===== config.mk =====
export PLATFORM = asap7
export DESIGN_NAME = phone_cmd_rx
export DESIGN_NICKNAME = d
export VERILOG_FILES = /design/src/rtl/phone_cmd_rx.sv
export SDC_FILE = /design/constraint.sdc
export NUM_CORES = 1
export LEC_CHECK = 0
export ABC_AREA = 1
export BUFFER_PORTS_ARGS = -buffer_cell BUFx2_ASAP7_75t_R
export CAP_MARGIN = 25
export CORE_MARGIN = 3
export CORE_UTILIZATION = 34
export CORNER = TC
export CTS_CLUSTER_DIAMETER = 10
export CTS_CLUSTER_SIZE = 12
export DETAILED_ROUTE_END_ITERATION = 16
export PLACE_DENSITY = 0.58
export SLEW_MARGIN = 15
export SYNTH_ARGS = -nofsm -noshare
export SYNTH_HDL_FRONTEND = slang
export SYNTH_SLANG_ARGS = --single-unit

===== constraint.sdc =====
# times in ps, capacitances in fF
create_clock -name clk -period 520 [get_ports clk]
set_input_delay 78 -clock clk [delete_from_list [all_inputs] [get_ports clk]]
set_output_delay 78 -clock clk [all_outputs]
set_load 2 [all_outputs]

===== src/rtl/phone_cmd_rx.sv =====
// Cell-phone command receiver: 8N1 UART decoder feeding a 4-byte packet parser
// (AA, cmd, data, cmd^data) that drives bounded motor/heart-rate settings.
module phone_cmd_rx #(
   parameter int CLKS_PER_BIT = 434,
   parameter int TIMEOUT_CLKS = 50000
) (
   input  logic       clk,
   input  logic       reset,
   input  logic       rx,
   output logic [7:0] rxByte,
   output logic       rxByteValid,
   output logic [7:0] heartCap,
   output logic [7:0] assistLevel,
   output logic [1:0] modeSelect,
   output logic       cmdStrobe,
   output logic [7:0] frameErrCount,
   output logic [7:0] csumErrCount
);

   localparam int CNT_W = $clog2(CLKS_PER_BIT + 1);
   localparam int TMR_W = $clog2(TIMEOUT_CLKS + 1);
   localparam logic [CNT_W-1:0] BIT_LAST  = CNT_W'(CLKS_PER_BIT - 1);
   localparam logic [CNT_W-1:0] HALF_LAST = CNT_W'(CLKS_PER_BIT / 2 - 1);
   localparam logic [TMR_W-1:0] TMO_LAST  = TMR_W'(TIMEOUT_CLKS - 1);

   typedef enum logic [1:0] {U_IDLE, U_START, U_DATA, U_STOP} uart_state_t;
   typedef enum logic [1:0] {P_WAIT_HDR, P_GET_CMD, P_GET_DATA, P_GET_CSUM} parse_state_t;

   function automatic logic [7:0] sat_inc(input logic [7:0] v);
      return (v == 8'd255) ? 8'd255 : v + 8'd1;
   endfunction

   function automatic logic [7:0] clamp_heart(input logic [7:0] v);
      if (v < 8'd60) begin
         return 8'd60;
      end else if (v > 8'd220) begin
         return 8'd220;
      end else begin
         return v;
      end
   endfunction

   function automatic logic [7:0] clamp_assist(input logic [7:0] v);
      return (v > 8'd100) ? 8'd100 : v;
   endfunction

   logic              sync1_q, sync2_q;
   uart_state_t       ustate_q;
   logic [CNT_W-1:0]  cnt_q;
   logic [2:0]        bit_idx_q;
   logic [7:0]        shift_q;
   logic              armed_q;
   logic              frame_err_q;
   parse_state_t      pstate_q;
   logic [7:0]        cmd_q, data_q;
   logic [TMR_W-1:0]  timer_q;
   logic              rx_s;

   assign rx_s = sync2_q;

   // Two-flop synchronizer; idles high so reset never looks like a start bit.
   always_ff @(posedge clk or posedge reset) begin
      if (reset) begin
         sync1_q <= 1'b1;
         sync2_q <= 1'b1;
      end else begin
         sync1_q <= rx;
         sync2_q <= sync1_q;
      end
   end

   // UART receive FSM with byte output and framing-error counter.
   always_ff @(posedge clk or posedge reset) begin
      if (reset) begin
         ustate_q      <= U_IDLE;
         cnt_q         <= '0;
         bit_idx_q     <= 3'd0;
         shift_q       <= 8'd0;
         armed_q       <= 1'b0;
         rxByte        <= 8'd0;
         rxByteValid   <= 1'b0;
         frame_err_q   <= 1'b0;
         frameErrCount <= 8'd0;
      end else begin
         rxByteValid <= 1'b0;
         frame_err_q <= 1'b0;
         case (ustate_q)
            U_IDLE: begin
               cnt_q     <= '0;
               bit_idx_q <= 3'd0;
               if (!rx_s && armed_q) begin
                  ustate_q <= U_START;
               end else if (rx_s) begin
                  armed_q <= 1'b1;
               end else begin
                  armed_q <= armed_q;
               end
            end
            U_START: begin
               if (cnt_q == HALF_LAST) begin
                  cnt_q    <= '0;
                  ustate_q <= rx_s ? U_IDLE : U_DATA;
               end else begin
                  cnt_q <= cnt_q + CNT_W'(1);
               end
            end
            U_DATA: begin
               if (cnt_q == BIT_LAST) begin
                  cnt_q   <= '0;
                  shift_q <= {rx_s, shift_q[7:1]};
                  if (bit_idx_q == 3'd7) begin
                     bit_idx_q <= 3'd0;
                     ustate_q  <= U_STOP;
                  end else begin
                     bit_idx_q <= bit_idx_q + 3'd1;
                  end
               end else begin
                  cnt_q <= cnt_q + CNT_W'(1);
               end
            end
            U_STOP: begin
               if (cnt_q == BIT_LAST) begin
                  cnt_q    <= '0;
                  armed_q  <= 1'b0;
                  ustate_q <= U_IDLE;
                  if (rx_s) begin
                     rxByte      <= shift_q;
                     rxByteValid <= 1'b1;
                  end else begin
                     frame_err_q   <= 1'b1;
                     frameErrCount <= sat_inc(frameErrCount);
                  end
               end else begin
                  cnt_q <= cnt_q + CNT_W'(1);
               end
            end
            default: ustate_q <= U_IDLE;
         endcase
      end
   end

   // Packet parser, inter-byte timeout and command application.
   always_ff @(posedge clk or posedge reset) begin
      if (reset) begin
         pstate_q     <= P_WAIT_HDR;
         cmd_q        <= 8'd0;
         data_q       <= 8'd0;
         timer_q      <= '0;
         heartCap     <= 8'd200;
         assistLevel  <= 8'd0;
         modeSelect   <= 2'd0;
         cmdStrobe    <= 1'b0;
         csumErrCount <= 8'd0;
      end else begin
         cmdStrobe <= 1'b0;
         if (frame_err_q && (pstate_q != P_WAIT_HDR)) begin
            pstate_q <= P_WAIT_HDR;
            timer_q  <= '0;
         end else if (rxByteValid) begin
            timer_q <= '0;
            case (pstate_q)
               P_WAIT_HDR: begin
                  if (rxByte == 8'hAA) begin
                     pstate_q <= P_GET_CMD;
                  end else begin
                     pstate_q <= P_WAIT_HDR;
                  end
               end
               P_GET_CMD: begin
                  cmd_q    <= rxByte;
                  pstate_q <= P_GET_DATA;
               end
               P_GET_DATA: begin
                  data_q   <= rxByte;
                  pstate_q <= P_GET_CSUM;
               end
               P_GET_CSUM: begin
                  pstate_q <= P_WAIT_HDR;
                  if (rxByte == (cmd_q ^ data_q)) begin
                     case (cmd_q)
                        8'h01: begin
                           heartCap  <= clamp_heart(data_q);
                           cmdStrobe <= 1'b1;
                        end
                        8'h02: begin
                           assistLevel <= clamp_assist(data_q);
                           cmdStrobe   <= 1'b1;
                        end
                        8'h03: begin
                           modeSelect <= data_q[1:0];
                           cmdStrobe  <= 1'b1;
                        end
                        default: cmdStrobe <= 1'b0;
                     endcase
                  end else begin
                     csumErrCount <= sat_inc(csumErrCount);
                  end
               end
               default: pstate_q <= P_WAIT_HDR;
            endcase
         end else if (pstate_q != P_WAIT_HDR) begin
            if (timer_q == TMO_LAST) begin
               pstate_q <= P_WAIT_HDR;
               timer_q  <= '0;
            end else begin
               timer_q <= timer_q + TMR_W'(1);
            end
         end else begin
            timer_q <= '0;
         end
      end
   end

endmodule


==> results of run 1 <==
==> state kept, by name (all words and copies together) (netlist names), 7 cells and up <==
signal / flops
data_q: 8
cmd_q: 8
frameErrCount: 8
cnt_q: 9
rxByte: 8
shift_q: 8
heartCap: 8
assistLevel: 7
csumErrCount: 8
timer_q: 16
==> final cells by class <==
cell class | instances | area (sq um)
Fill cell | 1304 | 151.1
Multi-Input combinational cell | 371 | 39.91
Sequential cell | 103 | 39.05
Inverter | 114 | 5.118
Tie cell | 104 | 4.549
Timing Repair Buffer | 50 | 3.762
Tap cell | 116 | 3.383
Clock buffer | 11 | 1.327
Clock inverter | 5 | 0.4666
==> per-layer routing <==
metal  up-vias  track usage (%)  wire (um)
M7           -                0          0
M6           0                0          0
M5           0           0.7297         22
M4          35            1.700        107
M3         144            7.493        718
M2        2809            8.835        617
M1        2076                -          -
==> placed cells by master, fill, tap and decap left out, drive strengths merged, types with 2 or more instances in the layout <==
cell,netlist,final
OR3,9,9
DFFASRHQN,103,103
AO22,2,2
TIEHI,1,103
AND3,22,22
OAI21,38,38
NAND2,72,72
XOR2,27,27
XNOR2,2,2
OA21,17,17
BUF,16,61
INV,114,119
AOI21,11,11
NOR2,64,64
AOI22,2,2
AO21,44,44
AND2,20,20
NAND3,18,18
NOR3,6,6
OR4,4,4
AND4,9,9
==> how the worst min path moves through the flow <==
| stage | startpoint | to |
|---|---|---|
| after floorplan | sync1_q | rx_s |
| after global placement | sync1_q | rx_s |
| after detailed placement | sync1_q | rx_s |
| after CTS | rx | sync1_q |
| after global routing | rx | sync1_q |
| final | rx | sync1_q |
==> through the flow <==
step	worst slack, ps	util [%]	hold WS [ps]	instance area [sq um]
final	182.4	39.24	22.74	97.55
after floorplan	42.42	-	46.63	90.43
after global routing	168.6	39.24	16.53	97.55
after CTS	179.0	39.21	0.7379	97.48
after detailed placement	184.2	38.49	47.24	95.69
after global placement	185.2	38.49	46.68	95.69
==> cells by family (layout without fill, tap and decap cells) <==
kind of cell	count (synthesis)	in the layout
simple gates	225	225
buf+inv	130	180
compound gates	117	117
flops	103	103
xor+xnor	29	29
other cells	2	104
==> where the power goes <==
part	total (mW)	leakage [nW]	switching, mW	internal, mW
registers	0.146	14.7	0.00720	0.139
clock network	0.134	2.25	0.0814	0.0527
logic	0.0575	54.9	0.0386	0.0189
total	0.338	71.8	0.127	0.210
==> results.sh, run 1 <==
export IMPL_crit_path_start="data_q[4]"
export IMPL_fmax_ghz=2.962
export IMPL_min_path_type="primary input to register"
export IMPL_rr_startpoint="data_q[4]"
export IMPL_worstMarginPinSlew_ps=189.8
export IMPL_drt_total_wl_um=1465
export IMPL_synth_compound_area_share_pct=14.23
export IMPL_clkLatencyLatePin_ps=68
export IMPL_powerDensity_nw_per_um2=3461
export IMPL_cp_depth=6
export IMPL_synthXorXnorAreaFrac_pct=5.512
export IMPL_num_vias=5064
export IMPL_ant_nets=0
export IMPL_syn_to_final_growth_pct=13.48
export IMPL_synthTopCellsByCount="INVx1, DFFASRHQNx1, NAND2x1, NOR2x1, AO21x1"
export IMPL_synth_simple_gate_area_share_pct=26.68
export IMPL_drc=0
export IMPL_dieArea_sq_um=479.6
export IMPL_synth_top_cell_area_share_pct=45.42
export IMPL_period_share_pct=64.93
export IMPL_row_count=58
export IMPL_vias_per_cell=5.794
export IMPL_synth_comb_area_leader="simple AND/OR/NAND/NOR gates"
export IMPL_cts_root_buf="BUFx4"
export IMPL_grt_max_degree=57
export IMPL_min_period_ps=337.6
export IMPL_synthArstFlopShare_pct=100.0
export IMPL_wl_per_cell_um=1.676
export IMPL_critical_path_slowest_cell="DFFASRHQNx1"
export IMPL_slew_limit_headroom_pct=40.69
export IMPL_synth_seq_cells=103
export IMPL_drt_initial_drc_count=173
export IMPL_die_height_um=21.90
export IMPL_critPathTopFamily="compound AO/OA/AOI/OAI gates"
export IMPL_endpoint_kind="register"
export IMPL_worst_setup_path_start_kind="register"
export IMPL_htreeDepth=3
export IMPL_crit_required_ps=570
export IMPL_drive_above_1_share_pct=20.58
export IMPL_post_cts_resize_count=0
export IMPL_crit_buf_inv=0
export IMPL_hold_path_depth=2
export IMPL_grt_first_pass_wirelength_um=2411
export IMPL_crit_path_cell_trace="XOR2x1 -> XOR2x1 -> NOR2x1 -> NAND2x2 -> OAI21x1 -> OA21x2"
export IMPL_nNetsFinal=756
export IMPL_port_buffers=45
export IMPL_hpwlAfterDp_um=1140
export IMPL_p_leak_nw=71.78
export IMPL_rrSetupSlack_ps=182
export IMPL_timing_rr_end="csumErrCount[3]"
export IMPL_layoutNonFillerInstCount=874
export IMPL_status="finished, final reports clean"
export IMPL_cp_max_fo=15
export IMPL_cts_tree="done"
export IMPL_ctsHoldBuffers=0
export IMPL_power_uw=337.6
export IMPL_initial_core_util_pct=34.58
export IMPL_gp_congestion=0.5145
export IMPL_yosys_area_top_type="DFFASRHQNx1"
export IMPL_overflow=0
export IMPL_synthCells=606
export IMPL_seq_area_frac_synth_pct=45.42
export IMPL_syn_avg_cell_area_sq_um=0.1419
export IMPL_die_w_um=21.90
export IMPL_tns_ps=0
export IMPL_rsz0062_at_grt="no"
export IMPL_cp_endpoint="csumErrCount[3]"
export IMPL_ir_drop_mv=1.422
export IMPL_numCtsBuffers=9
export IMPL_setup_viol=0
export IMPL_path_common_cell="XOR2x1"
export IMPL_r2r_cells=6
export IMPL_num_io_pins=47
export IMPL_cts_setup_buffers=0
export IMPL_cap_violations=0
export IMPL_antenna_cells=0
export IMPL_grt_pass1_vias=4656
export IMPL_synth_area_sq_um=85.96
export IMPL_crit_type="register to register"
export IMPL_worstPathArrival_ps=387
export IMPL_ys_flop_type="DFFASRHQNx1"
export IMPL_grtUsageTotal_pct=3.849
export IMPL_clock_skew_ps=5.032
export IMPL_drtPass1Iterations=3
export IMPL_ys_warn_count=1
export IMPL_dpl_cell_count=857
export IMPL_slowest_delay_ps=90
export IMPL_cts_clk_slew_worst_paths_ps=31
export IMPL_final_max_slew_violation_count=0
export IMPL_cts_sinks=103
export IMPL_synth_area_top_cells="DFFASRHQNx1, NAND2x1, NOR2x1"
export IMPL_design_core_area_sq_um=248.6
export IMPL_synth_most_common_cell="INVx1"
export IMPL_clockBufferDepth=2
export IMPL_hold_viol_final=0
export IMPL_synth_distinct_cells=38
export IMPL_post_synth_fa_ha_maj_area_fraction_pct=0
Note: power is estimated with default switching activity, not from simulation.
==> inputs of run 2 (changes only) <==
--- a/config.mk
+++ b/config.mk
@@ -14,7 +14,7 @@
 export CTS_CLUSTER_DIAMETER = 10
 export CTS_CLUSTER_SIZE = 12
 export DETAILED_ROUTE_END_ITERATION = 16
-export PLACE_DENSITY = 0.58
+export PLACE_DENSITY = 0.6
 export SLEW_MARGIN = 15
 export SYNTH_ARGS = -nofsm -noshare
 export SYNTH_HDL_FRONTEND = slang
==> constraint.sdc (replaced) <==
# times in ps, capacitances in fF
create_clock -name clk -period 305 [get_ports clk]
set_input_delay 45.75 -clock clk [delete_from_list [all_inputs] [get_ports clk]]
set_output_delay 45.75 -clock clk [all_outputs]
set_load 2 [all_outputs]
==> results.sh, run 2 (synthesis gave the netlist of run 1 again) <==
export IMPL_status="finished, final reports clean"
export IMPL_ant_nets=0
export IMPL_post_cts_resize_count=0
export IMPL_final_max_slew_violation_count=0
export IMPL_path_common_cell="NAND2x2"
export IMPL_clockBufferDepth=2
export IMPL_p_int_uw=364.9
export IMPL_drive_above_1_share_pct=23.99
export IMPL_min_period_ps=290.5
export IMPL_dpl_cell_count=889
export IMPL_initial_core_util_pct=34.58
export IMPL_largest_reg_flops=16
export IMPL_wl_per_cell_um=1.630
export IMPL_power_uw=584.5
export IMPL_vias_per_cell=5.811
export IMPL_numCtsBuffers=9
export IMPL_cp_max_fo=8
export IMPL_die_height_um=21.90
export IMPL_clkLatencyLatePin_ps=68
export IMPL_p_clk_share_pct=39.9
export IMPL_antenna_cells=0
export IMPL_die_w_um=21.90
export IMPL_tns_ps=0
export IMPL_period_share_pct=95.26
export IMPL_gp_congestion=0.5244
export IMPL_cts_setup_buffers=0
export IMPL_grt_first_pass_wirelength_um=2434
export IMPL_worstMarginPinSlew_ps=98.58
export IMPL_clock_skew_ps=5.233
export IMPL_cts_clk_slew_worst_paths_ps=32
export IMPL_drt_initial_drc_count=78
export IMPL_largest_register="timer_q"
export IMPL_cts_tree="done"
export IMPL_hpwlAfterDp_um=1183
export IMPL_worstPathArrival_ps=342
export IMPL_hold_start="rx"
export IMPL_crit_path_cell_trace="XOR2x1 -> XOR2x2 -> NOR2x2 -> NAND2x2 -> NOR2x2 -> NAND2x2 -> BUFx3 -> OAI21x1 -> NAND2x2"
export IMPL_p_comb_share_pct=17.5
export IMPL_endpoint_kind="register"
export IMPL_crit_required_ps=356
export IMPL_design_core_area_sq_um=248.6
export IMPL_grtUsageTotal_pct=3.860
export IMPL_min_path_type="primary input to register"
export IMPL_power_frac_seq_pct=42.6
export IMPL_fmax_ghz=3.442
export IMPL_final_common_cell="INVx1"
export IMPL_rrSetupSlack_ps=14
export IMPL_switching_power_uw=219.5
export IMPL_hold_viol_final=0
export IMPL_dieArea_sq_um=479.6
export IMPL_ctsHoldBuffers=3
export IMPL_overflow=0
export IMPL_setup_viol=0
export IMPL_syn_to_final_growth_pct=17.54
export IMPL_cts_root_buf="BUFx4"
export IMPL_grt_max_degree=40
export IMPL_port_buffers=45
export IMPL_num_io_pins=47
export IMPL_layoutNonFillerInstCount=908
export IMPL_p_leak_nw=79.60
export IMPL_slowest_delay_ps=73
export IMPL_num_vias=5276
export IMPL_cts_sinks=103
export IMPL_htreeDepth=3
export IMPL_drc=0
export IMPL_cap_violations=0
export IMPL_critical_path_slowest_cell="DFFASRHQNx1"
export IMPL_drtPass1Iterations=4
export IMPL_row_count=58
export IMPL_slew_limit_headroom_pct=69.19
export IMPL_nNetsFinal=790
export IMPL_swShare_pct=37.55
export IMPL_reg_largest_list="timer_q x16, cnt_q x9"
export IMPL_grt_pass1_vias=4846
export IMPL_drt_total_wl_um=1480
export IMPL_worst_setup_path_start_kind="register"
export IMPL_ir_drop_mv=2.525
export IMPL_rsz0062_at_grt="no"
export IMPL_rr_startpoint="rxByte[6]"
export IMPL_final_cell_mix="INVx1, DFFASRHQNx1, TIEHIx1"
export IMPL_crit_path_start="rxByte[6]"
export IMPL_crit_type="register to register"
export IMPL_powerDensity_nw_per_um2=5785
## run 2: area by class of cell
cell class	instances	area, sq um
fill	1269	147.6
clock buffer	12	1.400
inverter	114	5.118
sequential	103	39.05
clock inverter	4	0.6415
multi-input combinational	371	39.91
timing repair buffer	84	6.998
tie	104	4.549
tap	116	3.383
## run 2: final timing paths
path                                        to  depth (start not counted)
worst min register to register            rx_s                          1
worst min-delay path                   sync1_q                          3
worst max-delay path            assistLevel[0]                          9
min in group asynchronous           timer_q[1]                          3
max in group asynchronous            data_q[0]                          4
worst max register to register  assistLevel[0]                          9
## run 2: worst max-delay path: cells and delay by family (launching register included)
kind                      cells  cell delay [ps]
AOI/OAI and AO/OA             1               17
buffers and inverters         1               30
xor gates and xnor gates      2               69
DFF                           1               73
and+or+nand+nor               5               84
## run 2: metal layers
| layer | share of wire, % | track usage (%) | wire length [um] | vias to the layer above |
|---|---|---|---|---|
| M1 | - | - | - | 2145 |
| M2 | 43 | 8.790 | 630 | 2953 |
| M3 | 49 | 7.781 | 725 | 154 |
| M4 | 7.4 | 1.636 | 109 | 24 |
| M5 | 0.95 | 0.5166 | 14 | 0 |
| M6 | 0 | 0 | 0 | 0 |
| M7 | 0 | 0 | 0 | - |
## run 2: stage by stage
| step | util [%] | hold WS [ps] | worst slack, ps | instance area [sq um] |
|---|---|---|---|---|
| finish | 40.64 | 6.476 | 14.47 | 101.0 |
| global route | 40.64 | 0.4247 | 0.6186 | 101.0 |
| detailed placement | 39.73 | 48.38 | 15.83 | 98.78 |
| CTS | 40.64 | 2.838 | 12.97 | 101.0 |
| global placement | 39.73 | 47.08 | 16.50 | 98.78 |
| floorplan | - | 35.37 | -4.046 | 90.44 |
## run 2: power by group through the flow
stage | Clock (mW) | Combinational (mW) | Sequential, mW
detailed placement | 0 | 0.102 | 0.257
CTS | 0.240 | 0.103 | 0.249
finish | 0.233 | 0.102 | 0.249
floorplan | 0 | 0.0934 | 0.252
global route | 0.253 | 0.109 | 0.250
global placement | 0 | 0.102 | 0.257
==> inputs of run 3 (changes only) <==
--- a/config.mk
+++ b/config.mk
@@ -5,7 +5,6 @@
 export SDC_FILE = /design/constraint.sdc
 export NUM_CORES = 1
 export LEC_CHECK = 0
-export ABC_AREA = 1
 export BUFFER_PORTS_ARGS = -buffer_cell BUFx2_ASAP7_75t_R
 export CAP_MARGIN = 25
 export CORE_MARGIN = 3
==> results.sh, run 3 <==
export IMPL_status="finished, final reports clean"
export IMPL_setup_viol=0
export IMPL_synthTopCellsByCount="DFFASRHQNx1, INVx1, NAND2x1, OA21x2, AND2x2"
export IMPL_num_vias=5582
export IMPL_cp_max_fo=8
export IMPL_die_height_um=21.59
export IMPL_drc=0
export IMPL_synth_distinct_cells=37
export IMPL_synth_most_common_cell="DFFASRHQNx1"
export IMPL_seq_area_frac_synth_pct=47.23
export IMPL_min_period_ps=297.6
export IMPL_dieArea_sq_um=466.3
export IMPL_clock_skew_ps=5.712
export IMPL_clkLatencyLatePin_ps=69
export IMPL_dp_worst_setup_slack_ps=-2.657
export IMPL_antenna_cells=0
export IMPL_port_buffers=45
export IMPL_grt_max_degree=42
export IMPL_syn_avg_cell_area_sq_um=0.1492
export IMPL_slew_limit_headroom_pct=52.73
export IMPL_cts_tree="done"
export IMPL_initial_core_util_pct=35.16
export IMPL_ant_nets=0
export IMPL_wl_m2_um=628
export IMPL_drt_total_wl_um=1677
export IMPL_synth_seq_cells=103
export IMPL_final_cell_mix="DFFASRHQNx1, TIEHIx1, INVx1"
export IMPL_drt_initial_drc_count=157
export IMPL_synth_area_sq_um=82.67
export IMPL_multiInputGateArea_sq_um=38.29
export IMPL_ys_warn_count=1
export IMPL_hold_start="rx"
export IMPL_largest_register="timer_q"
export IMPL_reg_largest_list="timer_q x16, cnt_q x9"
export IMPL_crit_path_start="cmd_q[4]"
export IMPL_numCtsBuffers=9
export IMPL_synthArstFlopShare_pct=100.0
export IMPL_period_share_pct=97.58
export IMPL_synthCells=554
export IMPL_ff_latch_area_sq_um=39.05
export IMPL_synth_area_top_cells="DFFASRHQNx1, NAND2x1, OA21x2"
export IMPL_die_w_um=21.59
export IMPL_clockBufferDepth=2
export IMPL_min_path_type="primary input to register"
export IMPL_cap_violations=0
export IMPL_num_io_pins=47
export IMPL_synth_top_cell_area_share_pct=47.23
export IMPL_rsz0062_at_grt="no"
export IMPL_wl_m3_um=901
export IMPL_power_uw=520.4
export IMPL_wl_per_cell_um=1.923
export IMPL_tns_ps=0
export IMPL_design_core_area_sq_um=235.1
export IMPL_ys_flop_type="DFFASRHQNx1"
export IMPL_cts_clk_slew_worst_paths_ps=32
export IMPL_p_leak_nw=85.02
export IMPL_gp_congestion=0.5608
export IMPL_hold_viol_final=0
export IMPL_num_fill_cells=1133
export IMPL_grtUsageTotal_pct=4.373
export IMPL_grt_pass1_vias=5327
export IMPL_nNetsFinal=758
export IMPL_crit_required_ps=355
export IMPL_cts_sinks=103
export IMPL_wl_m4_um=125
export IMPL_drive_above_1_share_pct=33.82
export IMPL_hpwlAfterDp_um=1327
export IMPL_yosys_area_top_type="DFFASRHQNx1"
export IMPL_worst_setup_path_start_kind="register"
export IMPL_largest_reg_flops=16
export IMPL_worstPathArrival_ps=347
export IMPL_worstMarginPinSlew_ps=151.3
export IMPL_drtPass1Iterations=4
export IMPL_htreeDepth=3
export IMPL_row_count=56
export IMPL_overflow=0
export IMPL_layout_setup_ws_ps=7.380
export IMPL_ir_drop_mv=2.227
export IMPL_crit_type="register to register"
export IMPL_endpoint_kind="register"
export IMPL_cts_root_buf="BUFx4"
export IMPL_vias_per_cell=6.401
export IMPL_powerDensity_nw_per_um2=5215
export IMPL_rr_startpoint="cmd_q[4]"
export IMPL_fmax_ghz=3.360
export IMPL_final_max_slew_violation_count=0
export IMPL_grt_first_pass_wirelength_um=2688
export IMPL_syn_to_final_growth_pct=20.69
## run 3: cell types whose count changed after synthesis, moves of 15 or more
cell	previous run	this run
OAI21x1	38	16
XOR2x2	21	6
NAND3x1	18	0
AO21x1	44	19
OR4x1	4	22
NOR2x1	57	11
OA21x2	17	34
NAND2x1	59	41
INVx1	109	73
XNOR2x2	2	20
## run 3: area by class of cell
cell class,count,area share [%]
Clock buffer,9,0.9206
Tap cell,112,3.273
Clock inverter,7,0.8914
Timing Repair Buffer,112,9.382
Inverter,77,3.463
Sequential cell,103,39.13
Multi-Input combinational cell,348,38.38
Tie cell,104,4.559
## run 3: stage by stage
step	utilization (%)	instance area (sq um)	instances	hold WS, ps
after global routing	42.43	99.77	872	2.158
after floorplan	-	87.17	656	35.37
after detailed placement	41.27	97.04	848	47.64
after global placement	41.27	97.04	848	47.46
after CTS	42.19	99.22	867	4.703
final	42.43	99.77	872	6.426
## run 3: path summary, 6_finish.rpt
| check | to | slack (ps) | depth (start not counted) |
|---|---|---|---|
| max | assistLevel[4] | 7 | 6 |
| min | sync1_q | 6 | 3 |
| max reg2reg | assistLevel[4] | 7 | 6 |
| min reg2reg | rx_s | 46 | 1 |
| max in group asynchronous | timer_q[0] | 192 | 4 |
| min in group asynchronous | frameErrCount[2] | 15 | 3 |
## run 3: critical path, cell delays in order, from the launching register on
cell	delay, ps
DFFASRHQNx1	71
BUFx3	25
AND4x1	39
NAND2x1	15
OR4x1	64
OR4x1	51
OAI21x1	10
## run 3: what timing repair did
action	4_1_cts	5_1_grt
pin swaps	0	3
gates resized for setup	2	3
cloned	0	1
hold endpoints to repair	3	0
endpoints found under the setup margin	11	36
setup buffers	0	4
hold buffers	3	0
## run 3: kinds of logic (layout without fill, tap and decap cells)
group	after synthesis	after routing	synth area share, %
simple gates	197	197	22.70
fa+ha+maj	1	1	0.1587
buf+inv	102	205	6.737
xor+xnor	36	36	7.160
compound gates	113	114	15.91
other cells	2	104	0.1058
flops	103	103	47.23
## run 3: where the power goes
part / switching, mW / internal (mW)
combinational: 0.0484 / 0.0271
clock: 0.145 / 0.0675
sequential: 0.00371 / 0.229
## run 3: routing by layer
metal | vias to the layer above | track usage, % | part of all wire (%)
M1 | 2154 | - | -
M2 | 3181 | 9.239 | 37
M6 | 0 | 0 | 0
M7 | - | 0 | 0
M4 | 35 | 1.765 | 7.5
M3 | 212 | 9.411 | 54
M5 | 0 | 0.6843 | 1.3
